## src/rtl/pdm2pcm_multichannel_pipeline.sv

```systemverilog
// Time-multiplexed PDM-to-PCM converter: shared capture, per-channel CIC,
// shift + Q1.15 gain with rounding/saturation, FWFT output FIFO.
// Ports: clk_i/rst_i (async high), enable_i, pdm_i/pdm_valid_i/channel_i,
//   decimation_factor_i/shift_i/gain_i (latched while enable_i=0),
//   pcm_o/pcm_channel_o/pcm_valid_o/pcm_ready_i, clip_o, overflow_o,
//   clear_flags_i, config_error_o.
module pdm2pcm_multichannel_pipeline #(
   parameter int CHANNELS       = 2,
   parameter int CIC_ORDER      = 2,
   parameter int CIC_DELAY      = 1,
   parameter int MAX_DECIMATION = 255,
   parameter int PCM_WIDTH      = 16,
   parameter int FIFO_DEPTH     = 8,
   parameter int CH_W  = (CHANNELS > 1) ? $clog2(CHANNELS) : 1,
   parameter int ACC_W =
      CIC_ORDER * $clog2(MAX_DECIMATION * CIC_DELAY) + 2
) (
   input  logic                        clk_i,
   input  logic                        rst_i,
   input  logic                        enable_i,
   input  logic                        pdm_i,
   input  logic                        pdm_valid_i,
   input  logic [CH_W-1:0]             channel_i,
   input  logic [7:0]                  decimation_factor_i,
   input  logic [4:0]                  shift_i,
   input  logic [15:0]                 gain_i,
   output logic signed [PCM_WIDTH-1:0] pcm_o,
   output logic [CH_W-1:0]             pcm_channel_o,
   output logic                        pcm_valid_o,
   input  logic                        pcm_ready_i,
   output logic [CHANNELS-1:0]         clip_o,
   output logic                        overflow_o,
   input  logic                        clear_flags_i,
   output logic                        config_error_o
);

   localparam int FA_W   = (FIFO_DEPTH > 1) ? $clog2(FIFO_DEPTH) : 1;
   localparam int PROD_W = ACC_W + 16;
   localparam int RND_W  = PROD_W + 1;
   localparam int ENT_W  = CH_W + PCM_WIDTH;

   localparam logic signed [RND_W-1:0] PCM_MAX =
      RND_W'((2 ** (PCM_WIDTH - 1)) - 1);
   localparam logic signed [RND_W-1:0] PCM_MIN = ~PCM_MAX;
   localparam logic signed [RND_W-1:0] RND_HALF = RND_W'(2 ** 14);

   // ---------------- configuration ----------------
   logic [7:0]  r_q;
   logic [4:0]  shift_q;
   logic [15:0] gain_q;
   logic        cfg_err_q;
   logic        cfg_ok_q;
   logic        r_bad;

   assign r_bad = (decimation_factor_i < 8'd2) ||
                  ({24'd0, decimation_factor_i} > MAX_DECIMATION);

   // cfg_ok_q stays 0 out of reset so nothing runs before a config latch
   always_ff @(posedge clk_i or posedge rst_i) begin
      if (rst_i) begin
         r_q       <= '0;
         shift_q   <= '0;
         gain_q    <= '0;
         cfg_err_q <= 1'b0;
         cfg_ok_q  <= 1'b0;
      end else if (!enable_i) begin
         r_q       <= decimation_factor_i;
         shift_q   <= shift_i;
         gain_q    <= gain_i;
         cfg_err_q <= r_bad;
         cfg_ok_q  <= !r_bad;
      end
   end

   // ---------------- input / integrators ----------------
   logic             ch_ok;
   logic [CH_W-1:0]  ch_sel;
   logic             accept;
   logic             dec_evt;
   logic [7:0]       cnt_q   [CHANNELS];
   logic [ACC_W-1:0] integ_q [CHANNELS][CIC_ORDER];
   logic [ACC_W-1:0] integ_d [CIC_ORDER];

   assign ch_ok   = 32'(channel_i) < CHANNELS;
   assign ch_sel  = ch_ok ? channel_i : '0;
   assign accept  = enable_i & cfg_ok_q & pdm_valid_i & ch_ok;
   assign dec_evt = accept & (cnt_q[ch_sel] == r_q - 8'd1);

   // Cascade uses each stage's updated value in the same cycle;
   // wrap-around is harmless because the combs cancel it.
   always_comb begin : integ_chain
      logic [ACC_W-1:0] a;
      a = pdm_i ? ACC_W'(1) : '1;
      for (int k = 0; k < CIC_ORDER; k++) begin
         a = integ_q[ch_sel][k] + a;
         integ_d[k] = a;
      end
   end

   always_ff @(posedge clk_i or posedge rst_i) begin
      if (rst_i) begin
         for (int c = 0; c < CHANNELS; c++) begin
            cnt_q[c] <= '0;
            for (int k = 0; k < CIC_ORDER; k++) integ_q[c][k] <= '0;
         end
      end else if (!enable_i) begin
         for (int c = 0; c < CHANNELS; c++) begin
            cnt_q[c] <= '0;
            for (int k = 0; k < CIC_ORDER; k++) integ_q[c][k] <= '0;
         end
      end else if (accept) begin
         cnt_q[ch_sel] <= dec_evt ? 8'd0 : cnt_q[ch_sel] + 8'd1;
         for (int k = 0; k < CIC_ORDER; k++) integ_q[ch_sel][k] <= integ_d[k];
      end
   end

   // ---------------- capture (T) ----------------
   logic             cap_v_q;
   logic [CH_W-1:0]  cap_ch_q;
   logic [ACC_W-1:0] cap_q;

   always_ff @(posedge clk_i or posedge rst_i) begin
      if (rst_i) begin
         cap_v_q  <= 1'b0;
         cap_ch_q <= '0;
         cap_q    <= '0;
      end else if (!enable_i) begin
         cap_v_q <= 1'b0;
      end else begin
         cap_v_q <= dec_evt;
         if (dec_evt) begin
            cap_q    <= integ_d[CIC_ORDER-1];
            cap_ch_q <= ch_sel;
         end
      end
   end

   // ---------------- combs (T+1) ----------------
   logic [ACC_W-1:0] dl_q [CHANNELS][CIC_ORDER][CIC_DELAY];
   logic [ACC_W-1:0] comb_tap [CIC_ORDER];
   logic [ACC_W-1:0] comb_res;
   logic             cmb_v_q;
   logic [CH_W-1:0]  cmb_ch_q;
   logic [ACC_W-1:0] cmb_q;

   always_comb begin : comb_chain
      logic [ACC_W-1:0] c;
      c = cap_q;
      for (int k = 0; k < CIC_ORDER; k++) begin
         comb_tap[k] = c;
         c = c - dl_q[cap_ch_q][k][CIC_DELAY-1];
      end
      comb_res = c;
   end

   always_ff @(posedge clk_i or posedge rst_i) begin
      if (rst_i) begin
         for (int c = 0; c < CHANNELS; c++)
            for (int k = 0; k < CIC_ORDER; k++)
               for (int m = 0; m < CIC_DELAY; m++) dl_q[c][k][m] <= '0;
      end else if (!enable_i) begin
         for (int c = 0; c < CHANNELS; c++)
            for (int k = 0; k < CIC_ORDER; k++)
               for (int m = 0; m < CIC_DELAY; m++) dl_q[c][k][m] <= '0;
      end else if (cap_v_q) begin
         for (int k = 0; k < CIC_ORDER; k++) begin
            dl_q[cap_ch_q][k][0] <= comb_tap[k];
            for (int m = 1; m < CIC_DELAY; m++)
               dl_q[cap_ch_q][k][m] <= dl_q[cap_ch_q][k][m-1];
         end
      end
   end

   always_ff @(posedge clk_i or posedge rst_i) begin
      if (rst_i) begin
         cmb_v_q  <= 1'b0;
         cmb_ch_q <= '0;
         cmb_q    <= '0;
      end else if (!enable_i) begin
         cmb_v_q <= 1'b0;
      end else begin
         cmb_v_q  <= cap_v_q;
         cmb_ch_q <= cap_ch_q;
         cmb_q    <= comb_res;
      end
   end

   // ---------------- shift + gain (T+2) ----------------
   logic signed [ACC_W-1:0]  y;
   logic signed [PROD_W-1:0] prod;
   logic                     mul_v_q;
   logic [CH_W-1:0]          mul_ch_q;
   logic signed [PROD_W-1:0] mul_q;

   assign y    = $signed(cmb_q) >>> shift_q;
   assign prod = PROD_W'(y) * PROD_W'($signed(gain_q));

   always_ff @(posedge clk_i or posedge rst_i) begin
      if (rst_i) begin
         mul_v_q  <= 1'b0;
         mul_ch_q <= '0;
         mul_q    <= '0;
      end else if (!enable_i) begin
         mul_v_q <= 1'b0;
      end else begin
         mul_v_q  <= cmb_v_q;
         mul_ch_q <= cmb_ch_q;
         mul_q    <= prod;
      end
   end

   // ---------------- round + saturate + push (T+3) ----------------
   logic signed [RND_W-1:0] rnd_sum;
   logic signed [RND_W-1:0] rnd;
   logic                    sat_hi;
   logic                    sat_lo;
   logic [PCM_WIDTH-1:0]    pcm_d;

   assign rnd_sum = RND_W'(mul_q) + RND_HALF;
   assign rnd     = rnd_sum >>> 15;
   assign sat_hi  = rnd > PCM_MAX;
   assign sat_lo  = rnd < PCM_MIN;
   assign pcm_d   = sat_hi ? PCM_MAX[PCM_WIDTH-1:0] :
                    sat_lo ? PCM_MIN[PCM_WIDTH-1:0] :
                             rnd[PCM_WIDTH-1:0];

   // ---------------- output FIFO ----------------
   logic [ENT_W-1:0] mem_q [FIFO_DEPTH];
   logic [FA_W:0]    wp_q;
   logic [FA_W:0]    rp_q;
   logic             empty;
   logic             full;
   logic             push;
   logic             pop;
   logic             push_ok;

   assign empty   = (wp_q == rp_q);
   assign full    = (wp_q[FA_W] != rp_q[FA_W]) &&
                    (wp_q[FA_W-1:0] == rp_q[FA_W-1:0]);
   assign push    = mul_v_q;
   assign pop     = !empty && pcm_ready_i;
   assign push_ok = push && (!full || pop);

   always_ff @(posedge clk_i or posedge rst_i) begin
      if (rst_i) begin
         wp_q <= '0;
         rp_q <= '0;
      end else begin
         if (pop)     rp_q <= rp_q + (FA_W+1)'(1);
         if (push_ok) wp_q <= wp_q + (FA_W+1)'(1);
      end
   end

   always_ff @(posedge clk_i) begin
      if (push_ok) mem_q[wp_q[FA_W-1:0]] <= {mul_ch_q, pcm_d};
   end

   // ---------------- sticky flags ----------------
   logic [CHANNELS-1:0] clip_q;
   logic                overflow_q;

   always_ff @(posedge clk_i or posedge rst_i) begin
      if (rst_i) begin
         clip_q     <= '0;
         overflow_q <= 1'b0;
      end else if (clear_flags_i) begin
         clip_q     <= '0;
         overflow_q <= 1'b0;
      end else begin
         if (push && (sat_hi || sat_lo)) clip_q[mul_ch_q] <= 1'b1;
         if (push && full && !pop)       overflow_q <= 1'b1;
      end
   end

   assign {pcm_channel_o, pcm_o} = empty ? '0 : mem_q[rp_q[FA_W-1:0]];
   assign pcm_valid_o    = !empty;
   assign clip_o         = clip_q;
   assign overflow_o     = overflow_q;
   assign config_error_o = cfg_err_q;

endmodule

```

## config.mk

```make
export PLATFORM = ihp-sg13g2
export DESIGN_NAME = pdm2pcm_multichannel_pipeline
export DESIGN_NICKNAME = d
export VERILOG_FILES = /design/src/rtl/pdm2pcm_multichannel_pipeline.sv
export SDC_FILE = /design/constraint.sdc
export NUM_CORES = 2
export LEC_CHECK = 0
export BUFFER_PORTS_ARGS = -buffer_cell sg13g2_buf_2
export CAP_MARGIN = 0
export CORE_AREA = 35 35 473 476
export DETAILED_ROUTE_END_ITERATION = 6
export DIE_AREA = 0 0 508 511
export PLACE_DENSITY_LB_ADDON = 0.05
export RECOVER_POWER = 50
export REMOVE_ABC_BUFFERS = 1
export SYNTH_ARGS = -nofsm -noshare
export SYNTH_HDL_FRONTEND = slang
export SYNTH_SLANG_ARGS = --single-unit
```

## constraint.sdc

```tcl
create_clock -name clk_i -period 4.6 [get_ports clk_i]
set_input_delay 0.23 -clock clk_i [delete_from_list [all_inputs] [get_ports clk_i]]
set_output_delay 0.23 -clock clk_i [all_outputs]
set_load 0.01 [all_outputs]
```

==> metrics.yaml <==
status: "finished, violations left"
violations: "negative setup slack"
drv_cap: 0
ys_ff_latch: 400
hold_path_depth: 2
hold_path.class: "in2reg"
finalCriticalPeriod_ns: 5.548
p_leak_nw: 7241
grt_max_degree: 9
setup_viol: 10
clkSinkCount: 400
portBuffers: 58
wl_per_cell_um: 25.84
yosysWarnings: 1
setup_ws_ns: -0.9485
n_antenna_cell: 0
max_slew_margin: 0.6688
vias_per_cell: 5.746
r2r-start: "shift_q[1]"
worst-r2r-setup-slack_ns: -0.95
numCtsBuffers: 60
worstPathRequired_ns: 4.79
synth.area.top_cells: "dfrbpq_1, xnor2_1, o21ai_1"
vias: 36370
area_growth_pct: 19.85
antenna_found_initial: 1
core_um2: 190300
dp.cells: 6141
grt_pass1_vias: 36980
crit_family: "compound AO/OA/AOI/OAI gates"
critical_path.max_fanout: 8
drv_fanout: 0
power.density_nw_per_um2: 337.2
min_to: "gain_q[0]"
row_count: 115
tns_ns: -5.744
die_x_um: 508
drt_iter0_markers: 1577
start_util: 0.3504
synth_cell_types: 42
cp_slowest_cell: "or4_1"
critPathMaxStageDelay_ns: 0.28
r2r_cells: 38
clk_latency_ns: 0.31
slew_violations: 0
clockRootBuffer: "buf_16"
crit_type: "reg2reg"
synth_top_area_frac: 0.2939
drt-total-wl_um: 163500
clkTransAtPathRegs_ns: 0.03
cp-end-kind: "flip-flop"
yosys.area.top_type: "dfrbpq_1"
synth.avg_cell_area_um2: 13.46
regToRegEndpoint: "mul_q[33]"
synth.most_common_cell: "nand2_1"
io_pins: 59
fin_nets: 6361
ir_worst_vdd_mv: 19.91
grt.total_usage: 0.08025
finClkSkew_ns: 0.01077
path_buf_inv: 7
final_antenna_net_count: 0
clockBufferDepth: 3
tap_cells: 0
synth_common_cells: "nand2_1, o21ai_1, xnor2_1"
drc: 0
gp_congestion: 0.4868
clock.fmax_ghz: 0.1802
netlist_area_um2: 66670
grt_pass1_wl_um: 250500
period_share: 1.206
tightest_slew_ns: 0.8305
gr-total-overflow: 0
hpwl_um: 134400
stdcell_count: 6329
tritoncts: "done"
cp.arrival_ns: 5.74
die_h_um: 511
cp-start-kind: "flip-flop"
dieArea_um2: 259600
rsz0062_at_grt: "true"
synth-seq-area-share: 0.2939
syn_inst: 4954
drive_above_1_share: 0.07553
synth_ff_type: "dfrbpq_1"
dr.pass1.iters: 5
min_from: "gain_i[0]"
htreeDepth: 3
hold_viol: 0
-- worst max-delay path by stage --
stage | slack, ns | cells after the start | start | to
floorplan | -1.25 | 32 | shift_q[1] | mul_q[33]
global route | -1.37 | 41 | shift_q[1] | mul_q[33]
CTS | -0.78 | 40 | shift_q[1] | mul_q[33]
detailed placement | -1.05 | 37 | shift_q[1] | mul_q[33]
global placement | -1.07 | 37 | shift_q[0] | mul_q[33]
finish | -0.95 | 38 | shift_q[1] | mul_q[33]
-- registers in the layout, indices dropped and copies added (netlist names), 2 cells and up --
| signal | cells |
|---|---|
| mul_q | 20 |
| cmb_q | 18 |
| shift_q | 5 |
| r_q | 8 |
| integ_q | 72 |
| dl_q | 72 |
| wp_q | 4 |
| mem_q | 136 |
| rp_q | 4 |
| clip_o | 2 |
| gain_q | 16 |
| cnt_q | 16 |
| cap_q | 18 |
-- layer usage --
layer / vias to the layer above / wire length [µm] / GRT usage
Metal4: 0 / 3999 / 0.001384
Metal2: 16310 / 86600 / 0.1915
Metal1: 19560 / - / -
Metal5: - / 0 / 0
Metal3: 502 / 72940 / 0.1335
-- where the power goes --
group | switching (mW) | internal (mW)
clock | 1.13 | 2.08
sequential | 0.166 | 5.25
combinational | 9.41 | 8.90
-- final cells by class --
| cell class | instances | area [µm²] |
|---|---|---|
| tie cells | 136 | 987.0 |
| fillers | 12280 | 110400 |
| inverters | 152 | 827.4 |
| clock inverters | 1 | 7.258 |
| repair buffers | 1703 | 13910 |
| multi-input cells | 3871 | 41580 |
| clock buffers | 66 | 2994 |
| flip-flops and latches | 400 | 19600 |
-- cell families (layout without fill, tap and decap cells) --
kind of cell / Yosys count / count (layout) / share of synthesized area
simple gates: 1741 / 1741 / 0.2196
compound gates: 1213 / 1213 / 0.1779
xor+xnor: 733 / 733 / 0.1596
buf+inv: 682 / 1922 / 0.08617
flops: 400 / 400 / 0.2939
mux: 184 / 184 / 0.06265
other cells: 1 / 136 / 0.0001089
-- repair_timing --
item | 4_1_cts | 5_1_grt
resized for setup | 40 | 58
setup buffers | 82 | 64
setup endpoints to repair | 12 | 20
pin swaps | 108 | 118
endpoints found under the hold margin | 13 | 0
hold buffers | 11 | 0
-- layout by cell type, fill, tap and decap left out, drive strengths merged --
cell / Yosys / layout
nor2b: 70 / 70
dlygate4sd3: 0 / 11
nor4: 27 / 27
nand3: 216 / 216
and3: 24 / 24
or2: 72 / 72
buf: 530 / 1758
tiehi: 1 / 136
o21ai: 573 / 573
mux2: 142 / 142
mux4: 42 / 42
xnor2: 559 / 559
and2: 71 / 71
or3: 20 / 20
a22oi: 107 / 107
nand2: 662 / 662
nand3b: 16 / 16
nand4: 37 / 37
nand2b: 73 / 73
dfrbpq: 400 / 400
and4: 11 / 11
xor2: 174 / 174
inv: 152 / 153
nor2: 366 / 366
or4: 12 / 12
a21oi: 385 / 385
nor3: 64 / 64
a221oi: 47 / 47
a21o: 101 / 101
-- per-stage QoR --
step           area [µm²]  setup slack (ns)  hold slack [ns]  power, mW  utilization
2_1_floorplan       62730            -1.250           0.2486      16.75            -
3_3_place_gp        75420            -1.067           0.2580      22.64       0.3964
3_5_place_dp        75420            -1.055           0.2536      22.80       0.3964
4_1_cts             79390           -0.7774        0.0004616      27.28       0.4172
5_1_grt             79910            -1.372          0.01045      29.67       0.4199
6_report            79910           -0.9485           0.1117      26.95       0.4199
Note: power is estimated with default switching activity, not from simulation.
